--- src/rtl/output_buffer_pkg.sv ---
// Shared types and constants for the dual-slot PIM output buffer controller.
package output_buffer_pkg;

  localparam int DEFAULT_DATA_W = 1024;
  localparam int DEFAULT_WORD_W = 32;

  localparam logic SLOT_1 = 1'b0;
  localparam logic SLOT_2 = 1'b1;

  typedef enum logic [1:0] {
    IDLE   = 2'd0,
    LOAD   = 2'd1,
    STREAM = 2'd2
  } rd_state_e;

endpackage

--- src/rtl/obuf_wr_arbiter.sv ---
// Write-side arbiter: round-robin capture of the two PIM macro results into
// their buffer slots, plus the per-slot "holds unread result" flags.
module obuf_wr_arbiter
  import output_buffer_pkg::*;
(
  input  logic       clk_i,
  input  logic       rst_i,
  input  logic [1:0] valid_i,
  input  logic [1:0] clr_i,
  output logic [1:0] wen_o,
  output logic [1:0] ack_o,
  output logic [1:0] full_o
);

  logic [1:0] wen_q, wen_d;
  logic [1:0] ack_q, ack_d;
  logic [1:0] full_q, full_d;
  logic       lastGrant_q, lastGrant_d;
  logic [1:0] eligible;
  logic [1:0] grant;

  // A slot may only be granted when it is requested, not holding an unread
  // result and not already in its write cycle; ties go to the slot that was
  // not granted last, and the full flag is set in the same edge as the grant.
  always_comb begin
    eligible    = valid_i & ~full_q & ~wen_q;
    grant       = 2'b00;
    lastGrant_d = lastGrant_q;
    if (eligible == 2'b11) begin
      grant = (lastGrant_q == SLOT_1) ? 2'b10 : 2'b01;
    end else begin
      grant = eligible;
    end
    if (grant[SLOT_2]) begin
      lastGrant_d = SLOT_2;
    end else if (grant[SLOT_1]) begin
      lastGrant_d = SLOT_1;
    end
    wen_d  = grant;
    ack_d  = grant;
    full_d = (full_q & ~clr_i) | grant;
  end

  // Registered enables, acks and occupancy; after reset slot 1 wins a tie.
  always_ff @(posedge clk_i or posedge rst_i) begin
    if (rst_i) begin
      wen_q       <= 2'b00;
      ack_q       <= 2'b00;
      full_q      <= 2'b00;
      lastGrant_q <= SLOT_2;
    end else begin
      wen_q       <= wen_d;
      ack_q       <= ack_d;
      full_q      <= full_d;
      lastGrant_q <= lastGrant_d;
    end
  end

  assign wen_o  = wen_q;
  assign ack_o  = ack_q;
  assign full_o = full_q;

endmodule

--- src/rtl/output_buffer_ctrl.sv ---
// Controller for the dual 1024-bit PIM output buffer: write arbitration via
// obuf_wr_arbiter, and a read FSM that streams one slot as 32-bit words.
module output_buffer_ctrl
  import output_buffer_pkg::*;
#(
  parameter  int DATA_W  = DEFAULT_DATA_W,
  parameter  int WORD_W  = DEFAULT_WORD_W,
  localparam int N_WORDS = DATA_W / WORD_W,
  localparam int IDX_W   = $clog2(N_WORDS)
) (
  input  logic             clk_i,
  input  logic             rst_i,
  input  logic             pim_valid_1_i,
  input  logic             pim_valid_2_i,
  output logic             pim_ack_1_o,
  output logic             pim_ack_2_o,
  output logic             buf_write_en_1_o,
  output logic             buf_write_en_2_o,
  output logic             buf_read_en_o,
  input  logic             rd_req_i,
  input  logic             rd_sel_i,
  output logic             rd_sel_o,
  output logic [IDX_W-1:0] word_idx_o,
  output logic             word_valid_o,
  input  logic             word_ready_i,
  output logic             rd_done_o,
  output logic             rd_err_o,
  output logic [1:0]       buf_full_o,
  output logic             busy_o
);

  rd_state_e        state_q, state_d;
  logic             rdSel_q, rdSel_d;
  logic [IDX_W-1:0] wordIdx_q, wordIdx_d;
  logic             readEn_q, readEn_d;
  logic             wordValid_q, wordValid_d;
  logic             done_q, done_d;
  logic             err_q, err_d;
  logic             busy_q, busy_d;
  logic [1:0]       fullClr;
  logic [1:0]       bufFull;
  logic [1:0]       bufWen;
  logic [1:0]       bufAck;

  obuf_wr_arbiter u_wr_arbiter (
    .clk_i   (clk_i),
    .rst_i   (rst_i),
    .valid_i ({pim_valid_2_i, pim_valid_1_i}),
    .clr_i   (fullClr),
    .wen_o   (bufWen),
    .ack_o   (bufAck),
    .full_o  (bufFull)
  );

  // Read sequencing: a request to a full, settled slot gets one LOAD cycle
  // to prime the buffer output registers, then words stream out. Read enable
  // stays high throughout STREAM since dropping it zeroes the buffer outputs.
  always_comb begin
    state_d     = state_q;
    rdSel_d     = rdSel_q;
    wordIdx_d   = wordIdx_q;
    readEn_d    = 1'b0;
    wordValid_d = 1'b0;
    done_d      = 1'b0;
    err_d       = 1'b0;
    fullClr     = 2'b00;
    unique case (state_q)
      IDLE: begin
        if (rd_req_i) begin
          if (bufFull[rd_sel_i] && !bufWen[rd_sel_i]) begin
            state_d   = LOAD;
            rdSel_d   = rd_sel_i;
            wordIdx_d = '0;
            readEn_d  = 1'b1;
          end else begin
            err_d = 1'b1;
          end
        end
      end
      LOAD: begin
        state_d     = STREAM;
        readEn_d    = 1'b1;
        wordValid_d = 1'b1;
      end
      STREAM: begin
        readEn_d    = 1'b1;
        wordValid_d = 1'b1;
        if (wordValid_q && word_ready_i) begin
          wordIdx_d = wordIdx_q + IDX_W'(1);
          if (wordIdx_q == IDX_W'(N_WORDS - 1)) begin
            state_d          = IDLE;
            readEn_d         = 1'b0;
            wordValid_d      = 1'b0;
            done_d           = 1'b1;
            fullClr[rdSel_q] = 1'b1;
          end
        end
      end
      default: begin
        state_d = IDLE;
      end
    endcase
    busy_d = (state_d != IDLE);
  end

  // Read FSM state and its registered outputs; reset aborts any stream.
  always_ff @(posedge clk_i or posedge rst_i) begin
    if (rst_i) begin
      state_q     <= IDLE;
      rdSel_q     <= 1'b0;
      wordIdx_q   <= '0;
      readEn_q    <= 1'b0;
      wordValid_q <= 1'b0;
      done_q      <= 1'b0;
      err_q       <= 1'b0;
      busy_q      <= 1'b0;
    end else begin
      state_q     <= state_d;
      rdSel_q     <= rdSel_d;
      wordIdx_q   <= wordIdx_d;
      readEn_q    <= readEn_d;
      wordValid_q <= wordValid_d;
      done_q      <= done_d;
      err_q       <= err_d;
      busy_q      <= busy_d;
    end
  end

  assign pim_ack_1_o      = bufAck[SLOT_1];
  assign pim_ack_2_o      = bufAck[SLOT_2];
  assign buf_write_en_1_o = bufWen[SLOT_1];
  assign buf_write_en_2_o = bufWen[SLOT_2];
  assign buf_full_o       = bufFull;
  assign buf_read_en_o    = readEn_q;
  assign rd_sel_o         = rdSel_q;
  assign word_idx_o       = wordIdx_q;
  assign word_valid_o     = wordValid_q;
  assign rd_done_o        = done_q;
  assign rd_err_o         = err_q;
  assign busy_o           = busy_q;

endmodule

--- config.mk ---
export PLATFORM = asap7
export DESIGN_NAME = output_buffer_ctrl
export DESIGN_NICKNAME = d
export VERILOG_FILES = /design/src/rtl/output_buffer_pkg.sv /design/src/rtl/obuf_wr_arbiter.sv /design/src/rtl/output_buffer_ctrl.sv
export SDC_FILE = /design/constraint.sdc
export NUM_CORES = 1
export LEC_CHECK = 0
export BUFFER_PORTS_ARGS = -buffer_cell BUFx2_ASAP7_75t_R
export CORE_UTILIZATION = 35
export CORNER = WC
export DETAILED_ROUTE_END_ITERATION = 8
export GPL_TIMING_DRIVEN = 0
export SLEW_MARGIN = 15
export SYNTH_ARGS = -nofsm -noshare
export SYNTH_HDL_FRONTEND = slang
export SYNTH_SLANG_ARGS = --single-unit
--- constraint.sdc ---
# times in ps, capacitances in fF
create_clock -name clk_i -period 470 [get_ports clk_i]
set_clock_uncertainty 10 [all_clocks]
set_input_delay 94 -clock clk_i [delete_from_list [all_inputs] [get_ports clk_i]]
set_output_delay 94 -clock clk_i [all_outputs]
set_load 5 [all_outputs]
; ---- Word level (Yosys, flattened, before mapping)
; Cells that the tools add are included.
[classes]
addsub = 1
n_lt_le_gt_ge = 3
n_eq_ne = 7
muxes = 34
bitwise_logic = 7
n_reduce_logical = 10
[ops]
columns = operator, n
row1 = 2-bit two-way mux, 9
row2 = 1-bit two-way mux, 17
row3 = 5-bit two-way mux, 3
row4 = 5-bit case mux with 2 select lines, 1
row5 = 2-bit AND, 3
row6 = 2-bit inequality test (second input constant), 3
row7 = 2-bit NOT, 3
row8 = 2-bit case mux with 3 select lines, 1
row9 = 2-bit nonzero test, 3
row10 = 5-bit by 1-bit adder with 5-bit output (second input constant), 1
row11 = 5-bit equality test (second input constant), 1
row12 = 2-bit equality test (second input constant), 2
row13 = 1-bit by 2-bit less-than comparator with 1-bit output (second input constant), 2
row14 = 4-bit AND reduction, 1
row15 = 1-bit logical AND, 3
row16 = 1-bit case mux with 3 select lines, 1
row17 = 3-bit AND reduction, 1
row18 = 2-bit by 1-bit equality test with 1-bit output (second input constant), 1
row19 = 2-bit logical NOT, 1
row20 = 2-bit OR, 1
row21 = 1-bit case mux with 2 select lines, 1
row22 = 1-bit demux with 1-bit select, 1
row23 = 1-bit greater-or-equal comparator (second input constant), 1
row24 = 1-bit logical NOT, 1
[word_totals]
reg_bits = 18
in_bits = 7
output_inout_bits = 17
wordCells = 73

; ---- Longest topological paths before layout
; Gate-level depths: netlist (run 1).
[depth]
word_depth = 10
mapped_depth = 6

; ---- Cells and area by module
; From an unflattened synthesis (run 1), not the netlist that was laid out.
[hier_totals]
cells_unflattened = 94
area_unflattened_um2 = 12.262
[by_module_without_submodules]
columns = module, n_inst, cells_per_inst, area_each_um2, seq_area_each_um2
row1 = output_buffer_ctrl, 1, 71, 8.908, 4.170
row2 = obuf_wr_arbiter, 1, 23, 3.353, 1.895

; ---- Worst setup path before layout (run 1)
; Ideal clock, no wire load.
[synth_timing]
kind = flip-flop to flip-flop
from = register u_wr_arbiter.full_q[1], in the netlist u_wr_arbiter.full_o[1]
to = register wordIdx_q[1], in the netlist word_idx_o[1]
setup_time_ps = 34.4
arrival_time_ps = 319.0
setup_slack_ps = 106.7
path_stages_with_launch = 7
n_path_buf = 1
period_less_slack_ps = 363.3
cell_sequence = DFFASRHQNx1 INVx3 AO32x2 AO32x1 BUFx3 OAI21x1 AO21x2
[synth_between]
elab_chain_len = 5
[synth_rtl]
columns = element, line
row1 = "start, declared", obuf_wr_arbiter.sv:17  ; logic [1:0] full_q, full_d;
row2 = "start signal, assigned", obuf_wr_arbiter.sv:54  ; full_q <= full_d;
row3 = 1-bit two-way mux (implied by the code) (2 in a row), output_buffer_ctrl.sv:70  ; if (bufFull[rd_sel_i] && !bufWen[rd_sel_i]) begin
row4 = 1-bit logical AND, output_buffer_ctrl.sv:70
row5 = 2-bit inequality test (no source line), --
row6 = 4-bit AND reduction (no source line), --
row7 = "end signal, assigned", output_buffer_ctrl.sv:120  ; wordIdx_q <= wordIdx_d;
row8 = "end, declared", output_buffer_ctrl.sv:34  ; logic [IDX_W-1:0] wordIdx_q, wordIdx_d;
; Every way passes these cells. The select of a mux whose other input is x is not followed.
; A chain may end at the register's enable or synchronous reset.

; ---- Final worst setup path (run 1)
[layout_timing]
from = register wordIdx_q[0], in the netlist word_idx_o[0]
to = output port word_idx_o[0]
[layout_rtl]
columns = element, line
row1 = "end, declared", output_buffer_ctrl.sv:23  ; output logic [IDX_W-1:0] word_idx_o,
; No word-level cell between the ends.

==> results of run 1 <==
==> power groups by stage <==
stage          Sequential [mW]  Clock, mW  Combinational, mW
2_1_floorplan           0.0522          0             0.0614
3_3_place_gp            0.0531          0             0.0770
3_5_place_dp            0.0535          0             0.0778
4_1_cts                 0.0525     0.0211             0.0781
5_1_grt                 0.0534     0.0222             0.0812
6_report                0.0524     0.0204             0.0772
==> registers in the layout, summed over array words and instances (netlist names) <==
signal / flops
u_wr_arbiter.full_o: 2
word_idx_o: 5
u_wr_arbiter.wen_o: 2
rd_sel_o: 1
rd_err_o: 1
state_q: 2
busy_o: 1
u_wr_arbiter.lastGrant_q: 1
rd_done_o: 1
==> worst max-delay path: stages (launching register included) <==
cell         delay, ps
DFFASRHQNx1        120
INVx1               45
BUFx2               54
==> stage by stage <==
step	util [%]	worst slack, ps	area [sq um]	power [mW]	instances
after global routing	48.5	67.8	15.9	0.157	172
after CTS	48.5	80.4	15.9	0.152	172
final	48.5	84.2	15.9	0.150	172
after floorplan	-	107	12.6	0.114	103
after global placement	47.3	90.5	15.5	0.130	168
after detailed placement	47.3	87.5	15.5	0.131	168
==> metal layers <==
| layer | wire length [um] | track usage [%] | up-vias |
|---|---|---|---|
| M7 | 0 | 0 | - |
| M6 | 0 | 0 | 0 |
| M5 | 18 | 3.60 | 0 |
| M4 | 12 | 1.18 | 17 |
| M3 | 95 | 8.56 | 37 |
| M2 | 79 | 9.62 | 454 |
| M1 | - | - | 344 |
==> cell usage in the layout, fill, tap and decap left out <==
master / n
AO32x2: 1
BUFx3: 1
AND5x1: 1
NOR2x1: 5
NAND2x1: 4
AOI21x1: 2
AOI211x1: 1
BUFx6f: 1
OAI21x1: 3
DFFASRHQNx1: 16
BUFx2: 29
INVx1: 20
OA21x2: 1
OR2x2: 3
BUFx8: 1
AND2x2: 3
AO21x1: 2
OR3x2: 2
AO21x2: 4
AND4x1: 2
INVx3: 1
OR3x1: 2
AO32x1: 2
INVx2: 1
OR4x1: 1
AND3x1: 5
TIEHIx1: 16
==> kinds of logic (layout without fill, tap and decap cells) <==
kind of cell,Yosys count,in the layout,synth area share [%]
AO/OA/AOI/OAI,16,16,15.2
other,1,16,0.367
buffers and inverters,27,54,12.2
AND/OR/NAND/NOR,28,28,21.4
flip-flops,16,16,50.9
==> final timing paths <==
path / end / startpoint / cells past startpoint
worst max-delay path: word_idx_o[0] / word_idx_o[0] / 2
worst min-delay path: u_wr_arbiter.wen_o[0] / pim_valid_1_i / 4
worst max register to register: word_idx_o[1] / u_wr_arbiter.full_o[0] / 6
worst min register to register: word_idx_o[0] / word_idx_o[0] / 1
max in group asynchronous: u_wr_arbiter.lastGrant_q / rst_i / 2
min in group asynchronous: rd_done_o / rst_i / 2
==> final cells by class <==
cell class / instances / area, sq um / area share (%)
sequential: 16 / 6.07 / 38.2
multi-input combinational: 44 / 4.36 / 27.5
timing repair buffer: 23 / 1.68 / 10.6
tap: 42 / 1.22 / 7.71
inverter: 22 / 1.01 / 6.34
tie: 16 / 0.700 / 4.41
buffer: 5 / 0.452 / 2.85
clock buffer: 4 / 0.394 / 2.48
==> impl_results.md, run 1 <==
* Die ar. at 61.4 sq um
* VDD IR max at between 4 and 5 mV
* Initial DRC Count at 24
* Synth warn at 1
* Routed wire per std cell at about 1.2 um
* Synth cell types at 26
* DIE WIDTH at just under 8 um
* I/O pin total at 24
* Clock tree buffer depth at 2
* Slew Limit Headroom at between 30% and 40%
* Final setup viols at 0
* First-pass DRT Iterations at 2
* Setup repair bufs after CTS at 0
* GRT Total Usage at 4.61%
* TritonCTS clock tree: built
* Hold WC Path Type: in2reg
* Worst R2R Setup Slack at between 90 and 100 ps
* Final Hold Fails at 0
* Core Area at between 30 and 40 sq um
* Gr ovfl total at 0
* Worst Max-Slew Pin Slew at between 200 and 250 ps
* Final worst path period need at 386 ps
* Synth area leaders: DFFASRHQNx1 (51%), INVx1 (7.3%), AND3x1 (3.7%)
* Switching Share at between 40% and 50%
* CTS H-Tree Depth at 1
* Area growth, synth to finish at 33.1%
* Largest area contributor in the synthesized netlist: DFFASRHQNx1
* Final Max Slew Viols at 0
* Post-Syn Area at 11.9 sq um
* Critical Path AT at ~280 ps
* CP startpoint kind: flop
* First-pass GRT wire length at 347 um
* Switching power at ~0.066 mW
* Initial Utilization at a little over a third
* Most numerous cell in the Yosys netlist: INVx1
* Vias at about 850
* Clk root buf: BUFx2
* Yosys top cell area share at between 50% and 60%
* CTS buffer count at 3
* Pint at about 0.084 mW
* P per Cell Area at ~9500 nW/um^2
* Maximum clock rate at between 2 and 3 GHz
* Global placer's final weighted congestion at approximately 0.46
* Hold WS at between 60 and 70 ps
* DRC Markers at 0
* Req. time, crit path at about 370 ps
* Largest net degree at the start of global routing at 17
* Sum of negative setup slack at 0 ps
* # rows at 21
* CTS clk-pin slew, worst paths at between 40 and 50 ps
* Die Ht at between 7 and 8 um
* PortBufs at 23
* Vias in the first global route at ~850
* Clock sink total at 16
* Sequential share of power at between 30% and 40%
* Synth cell count leaders: INVx1 (20), DFFASRHQNx1 (16), AND3x1 (5), NOR2x1 (5)
* Post-Syn Area per Cell at about 0.14 sq um
* Antenna violation net count after detailed routing at 0
* Hold-fix buffers, CTS at 0
* Fraction of layout cells with a size suffix above 1 at 36.9%
* Post-synthesis async set-or-reset flop share at 100%
* Final worst-path cycle share at approximately 80%
* Final HPWL DP at 167 um
* Clock power frac at 13.6%
* Top_reg_cell synth: DFFASRHQNx1
* Antenna Diode Count at 0
* Unrepaired setup endpoints after global routing: false
* Vias/cell at 4.95
* Clock Latency Late Sink at 65 ps
* Lkg Pwr at about 160 nW
* Status: complete, no violations
* Final net count at 138
* Comb pwr share at about half
* Crit. End Element: output pin
* Crit Path Class: reg2out
* Cell count after synthesis at 88
* Worst Path Max Fanout at 4
* Sequential share of the synthesized area at between 50 and 60%
* Max cap viols at 0
* # fillers at just under 200
* Number of gates resized after CTS at 0
* Overall routed net length at slightly above 200 um
* Yosys reg bits at 16
Power figures use the tool's default switching activity.
==> run 2, diff against run 1 <==
==> constraint.sdc (replaced) <==
# times in ps, capacitances in fF
create_clock -name clk_i -period 344 [get_ports clk_i]
set_clock_uncertainty 10 [all_clocks]
set_input_delay 68.8 -clock clk_i [delete_from_list [all_inputs] [get_ports clk_i]]
set_output_delay 68.8 -clock clk_i [all_outputs]
set_load 5 [all_outputs]
==> impl_results.md, run 2 (synthesized netlist as in run 1, its figures left out) <==
* Vias at 911 (+6.9%)
* Max cap viols at 0 (unchanged)
* Pre-CTS setup slack at -14.2 ps (-102 ps)
* Worst Path Max Fanout at 5 (+1)
* Final HPWL DP at 169 um (+1.3%)
* Antenna Diode Count at 0 (unchanged)
* Worst R2R Setup Slack at -6 ps (-105 ps)
* I/O pin total at 24 (unchanged)
* Routed wire per std cell at 1.17 um (-2.4%)
* Hold-critical path endpoint: rd_done_o
* Final setup viols at 4 (+4)
* Crit path cell chain: INVx3 > AO32x2 > AO32x2 > NOR2x1 > OR3x2
* DIE WIDTH at 7.84 um (unchanged)
* Clock sink total at 16 (unchanged)
* HP Start: word_ready_i
* Buf/Inv on CP at 1 (-1)
* Final net count at 150 (+8.7%)
* Crit. End Element: flop
* Lkg Pwr at 180 nW (+15%)
* Die Ht at 7.84 um (unchanged)
* Overall routed net length at 215 um (+4.4%)
* First-pass GRT wire length at 370 um (+6.6%)
* Core Area at 32.8 sq um (unchanged)
* # rows at 21 (unchanged)
* Global placer's final weighted congestion at 0.466 (+0.45%)
* Most frequent CP cell: AO32x2
* Reg2Reg Launch Point: u_wr_arbiter.full_o[1]
* Clk root buf: BUFx2
* Clock tree buffer depth at 2 (unchanged)
* Slew Limit Headroom at 34.3% (+0.40 points)
* Die ar. at 61.4 sq um (unchanged)
* Worst Max-Slew Pin Slew at 210 ps (-1.30 ps)
* Vias in the first global route at 920 (+8.5%)
* Most frequent cells in the layout: BUFx2 (34), INVx1 (18), DFFASRHQNx1 (16), TIEHIx1 (16), BUFx3 (6)
* Antenna violation net count after detailed routing at 0 (unchanged)
* Min-Delay Path Depth at 2 (-2)
* Critical Path AT at 377 ps (+95 ps)
* Failing checks: negative setup slack
* TritonCTS clock tree: built
* Final worst path period need at ~350 ps
* Final Max Slew Viols at 0 (unchanged)
* Req. time, crit path at 370 ps (+4 ps)
* CP peak stage delay at 109 ps (-11 ps)
* Fraction of layout cells with a size suffix above 1 at 45.1% (+8.1 points)
* Final worst-path cycle share at 102%
* R2R cell count at 5 (-1)
* First-pass DRT Iterations at 2 (unchanged)
* CTS buffer count at 3 (unchanged)
* Initial DRC Count at 5 (-79%)
* PortBufs at 23 (unchanged)
* DRC Markers at 0 (unchanged)
* Most common cell after layout, fill and taps aside: BUFx2
* Max reg flops at 5 (unchanged)
* P per Cell Area at 13,000 nW/um^2 (+37%)
* Crit Path Class: reg2reg
* Post-route setup slack at -6.45 ps (-90.6 ps)
* CTS clk-pin slew, worst paths at 46 ps (about the same)
* Unrepaired setup endpoints after global routing: true
* Gr ovfl total at 0 (unchanged)
* Clock Latency Late Sink at 65 ps (about the same)
* Hold WC Path Type: in2reg
* Status: finished with violations
* CP delay by family, top: compound AO/OA/AOI/OAI gates
* Largest net degree at the start of global routing at 17 (unchanged)
* GRT Total Usage at 4.84% (+0.23 points)
* Area growth, synth to finish at 43.3%
* Vias/cell at 4.95 (about the same)
* Final Hold Fails at 0 (unchanged)
* CTS H-Tree Depth at 1 (unchanged)
* Reg2reg end: word_idx_o[4]
* Maximum clock rate at approximately 2.9 GHz
* Utilization after layout at 52.2% (+3.7 points)
* CP startpoint kind: flop
* Initial Utilization at 36.4% (unchanged)
* Hold WS at 36.8 ps (-24.9 ps)
* CP max stage cell: DFFASRHQNx1
* VDD IR max at 7.31 mV (+49%)
==> run 2: changes by cell type in the layout (fill, tap and decap cells not counted), sizes merged <==
cell | previous run | this run
BUF | 32 | 44
==> run 2: how the worst max path moves through the flow <==
| stage | start | endpoint | slack [ps] | cells after the start |
|---|---|---|---|---|
| final | u_wr_arbiter.full_o[1] | word_idx_o[4] | -6 | 5 |
| after global placement | word_idx_o[3] | u_wr_arbiter.full_o[0] | -13 | 6 |
| after global routing | u_wr_arbiter.full_o[0] | word_idx_o[3] | -14 | 5 |
| after detailed placement | u_wr_arbiter.full_o[0] | word_idx_o[1] | -14 | 6 |
| after floorplan | u_wr_arbiter.full_o[1] | word_idx_o[1] | -14 | 6 |
| after CTS | u_wr_arbiter.full_o[1] | word_idx_o[1] | -4 | 5 |
==> run 2: where the power goes <==
part	internal, mW	switching [mW]
clock network	0.0146	0.0135
logic	0.0541	0.0703
registers	0.0577	0.0111
total	0.126	0.0949
==> run 2: through the flow <==
stage,total power [mW],cells,TNS (ps),instance area (sq um)
3_5_place_dp,0.179,168,-72.8,15.5
2_1_floorplan,0.155,103,-40.9,12.6
6_report,0.222,184,-23.0,17.1
3_3_place_gp,0.178,168,-60.0,15.5
5_1_grt,0.230,184,-54.9,17.1
4_1_cts,0.216,180,-15.0,16.5
==> run 2: worst register-to-register path, stage delays in order (launching register included) <==
cell         delay (ps)
DFFASRHQNx1         109
INVx3                19
AO32x2               58
AO32x2               76
NOR2x1               21
OR3x2                29
==> run 2: routing by layer <==
layer	track usage, %	wire (um)	vias up
M7	0	0	-
M6	0	0	0
M2	9.94	83	474
M1	-	-	368
M5	2.88	14	0
M3	9.36	100	49
M4	1.81	17	20
==> run 2: timing repair <==
| item | in CTS | in global routing |
|---|---|---|
| gates resized for setup | 8 | 10 |
| pin swaps | 7 | 2 |
| setup buffers | 11 | 5 |
| cloned | 0 | 0 |
| setup endpoints to repair | 10 | 13 |
| hold buffers | 0 | 0 |
==> run 2: area by class of cell <==
type	instances	area (sq um)
fillers	184	15.7
flip-flops and latches	16	6.07
multi-input cells	44	4.49
repair buffers	39	3.09
well taps	42	1.22
inverters	22	1.05
tie cells	16	0.700
clock buffers	4	0.394
plain buffers	1	0.0729
==> run 3, diff against run 2 <==
--- a/config.mk
+++ b/config.mk
@@ -5,7 +5,7 @@
 export SDC_FILE = /design/constraint.sdc
 export NUM_CORES = 1
 export LEC_CHECK = 0
-export BUFFER_PORTS_ARGS = -buffer_cell BUFx2_ASAP7_75t_R
+export BUFFER_PORTS_ARGS = -buffer_cell BUFx4_ASAP7_75t_R
 export CORE_UTILIZATION = 35
 export CORNER = WC
 export DETAILED_ROUTE_END_ITERATION = 8
==> impl_results.md, run 3 (synthesized netlist as in run 1, its figures left out) <==
* Crit. End Element: flop
* GR peak layer: M2
* Final Max Slew Viols at 0 (unchanged)
* HP Start: word_ready_i
* CTS clk-pin slew, worst paths at 44 ps (-2 ps)
* Fraction of layout cells with a size suffix above 1 at 42.6% (-2.4 points)
* Maximum clock rate at 2.87 GHz (+0.57%)
* Clock Latency Late Sink at 64 ps (about the same)
* Clock sink total at 16 (unchanged)
* CTS H-Tree Depth at 1 (unchanged)
* Comb pwr share at 56.9% (+0.7 points)
* Pint at 0.130 mW (+2.7%)
* Initial Utilization at 36.4% (unchanged)
* Final HPWL DP at 168 um (-0.41%)
* CTS buffer count at 3 (unchanged)
* M2 wire length at 82 um (-1.2%)
* # fillers at 193 (+4.9%)
* Vias at 905 (-0.66%)
* Most frequent CP cell: AO32x2
* CP max stage cell: DFFASRHQNx1
* Initial DRC Count at 23 (+18)
* P per Cell Area at 13,100 nW/um^2 (+1.0%)
* Crit path cell chain: INVx3 > AO32x2 > AO32x2 > OAI21x1 > AO21x2
* TritonCTS clock tree: built
* VDD IR max at 6.53 mV (-11%)
* Clock tree buffer depth at 2 (unchanged)
* Switching Share at 42.0% (-0.90 points)
* Die ar. at 61.4 sq um (unchanged)
* First-pass GRT wire length at 375 um (+1.4%)
* Max reg flops at 5 (unchanged)
* Lkg Pwr at 187 nW (+3.6%)
* Worst Path Max Fanout at 5 (unchanged)
* Register area at 6.07 sq um (unchanged)
* First-pass DRT Iterations at 3 (+1)
* M2 Usage GRT at 10.4% (+0.48 points)
* CP peak stage delay at 107 ps (-2 ps)
* Routed wire per std cell at 1.21 um (+3.9%)
* Unrepaired setup endpoints after global routing: true
* Overall routed net length at 216 um (+0.47%)
* Largest net degree at the start of global routing at 17 (unchanged)
* Switching power at 0.0940 mW (-1.0%)
* Worst Max-Slew Pin Slew at 208 ps (-2.59 ps)
* Hold WC Path Type: in2reg
* M4 wire len at 16 um (-5.9%)
* # rows at 21 (unchanged)
* Critical Path AT at 375 ps (-2 ps)
* Placed insts at 168 (unchanged)
* Sequential share of power at 30.8% (-0.3 points)
* Crit Path Class: reg2reg
* Clk root buf: BUFx2
* Final setup viols at 4 (unchanged)
* DRC Markers at 0 (unchanged)
* Max cap viols at 0 (unchanged)
* Antenna Diode Count at 0 (unchanged)
* Placed inst area at 16.2 sq um (+4.3%)
* Status: finished with violations
* Post-route setup slack at -4.45 ps (+1.99 ps)
* Die Ht at 7.84 um (unchanged)
* I/O pin total at 24 (unchanged)
* Area of the multi-input gates at 4.49 sq um (unchanged)
* DIE WIDTH at 7.84 um (unchanged)
* Global placer's final weighted congestion at 0.465 (-0.11%)
* Routed M3 length at 101 um (+1.0%)
* Area growth, synth to finish at 43.4% (about the same)
* Vias/cell at 5.08 (+2.7%)
* GRT Total Usage at 4.93% (+0.082 points)
* Non-filler instance count after layout at 178 (-3.3%)
* Reg2Reg Launch Point: u_wr_arbiter.full_o[1]
* Final worst-path cycle share at 101% (-0.58 points)
* Vias in the first global route at 912 (-0.87%)
* Critical path startpoint: u_wr_arbiter.full_o[1]
* Antenna violation net count after detailed routing at 0 (unchanged)
* Slew Limit Headroom at 35.2% (+0.81 points)
* Req. time, crit path at 370 ps (about the same)
* Design area at 17.1 sq um (about the same)
* Failing checks: negative setup slack
* Final worst path period need at 348 ps (-1.99 ps)
* Final net count at 144 (-4.0%)
* M3 usage at 9.15% (-0.21 points)
* Final Hold Fails at 0 (unchanged)
* Most frequent cells in the layout: BUFx4 (21), INVx1 (18), DFFASRHQNx1 (16), TIEHIx1 (16), BUFx2 (13)
* CP startpoint kind: flop
* Clock power frac at 12.3% (-0.4 points)
* M4 Track Usage GR at 1.81% (unchanged)
* Gr ovfl total at 0 (unchanged)
* Most common cell after layout, fill and taps aside: BUFx4
* Core Area at 32.8 sq um (unchanged)
* PortBufs at 23 (unchanged)
-- run 3: cell count changes in the layout (fill, tap and decap cells not counted), sizes merged --
cell / before / now
BUF: 44 / 38
-- run 3: per-layer routing --
metal	up-vias	part of all wire, %
M1	356	-
M2	490	38
M3	40	47
M4	19	7.4
M5	0	6.9
M6	0	0
M7	-	0
-- run 3: cell type report --
| cell class | instances | share of cell area (%) |
|---|---|---|
| clock buffer | 4 | 2.30 |
| multi-input combinational | 44 | 26.3 |
| timing repair buffer | 33 | 18.2 |
| inverter | 22 | 6.05 |
| sequential | 16 | 35.5 |
| tie | 16 | 4.09 |
| tap | 42 | 7.16 |
| buffer | 1 | 0.426 |
-- run 3: worst paths after layout --
path	to	cells after the start	slack, ps
worst max-delay path	word_idx_o[1]	5	-4
worst min-delay path	state_q[1]	3	44
worst max register to register	word_idx_o[1]	5	-4
worst min register to register	u_wr_arbiter.wen_o[0]	1	83
max in group asynchronous	u_wr_arbiter.lastGrant_q	2	179
min in group asynchronous	u_wr_arbiter.full_o[1]	2	50
-- run 3: power groups by stage --
stage                     clock [mW]  sequential [mW]  combinational [mW]
after detailed placement           0           0.0731               0.116
after CTS                     0.0282           0.0685               0.126
after global placement             0           0.0726               0.115
after floorplan                    0           0.0713              0.0838
final                         0.0276           0.0689               0.127
after global routing          0.0296           0.0698               0.133
-- run 3: critical path, delay by kind of cell, from the launching register on --
family	cells	cell delay, ps
buffers and inverters	1	19
flip-flops	1	107
AO/OA/AOI/OAI	4	183
-- run 3: what timing repair did --
item / CTS / global route
endpoints found under the setup margin: 11 / 12
resized for setup: 4 / 3
setup buffers: 8 / 2
hold buffers: 0 / 0
pin swaps: 10 / 2
-- run 3: stage by stage --
| stage | hold WS [ps] | utilization, % | setup slack (ps) | total power [mW] | setup TNS (ps) |
|---|---|---|---|---|---|
| 6_report | 43.7 | 52.2 | -4.45 | 0.224 | -12.4 |
| 5_1_grt | 43.6 | 52.2 | -13.7 | 0.233 | -59.0 |
| 4_1_cts | 37.9 | 51.6 | -5.41 | 0.223 | -14.5 |
| 3_5_place_dp | 84.5 | 49.3 | -16.5 | 0.189 | -77.1 |
| 3_3_place_gp | 82.2 | 49.3 | -15.4 | 0.187 | -72.5 |
| 2_1_floorplan | 78.4 | - | -13.7 | 0.155 | -40.9 |
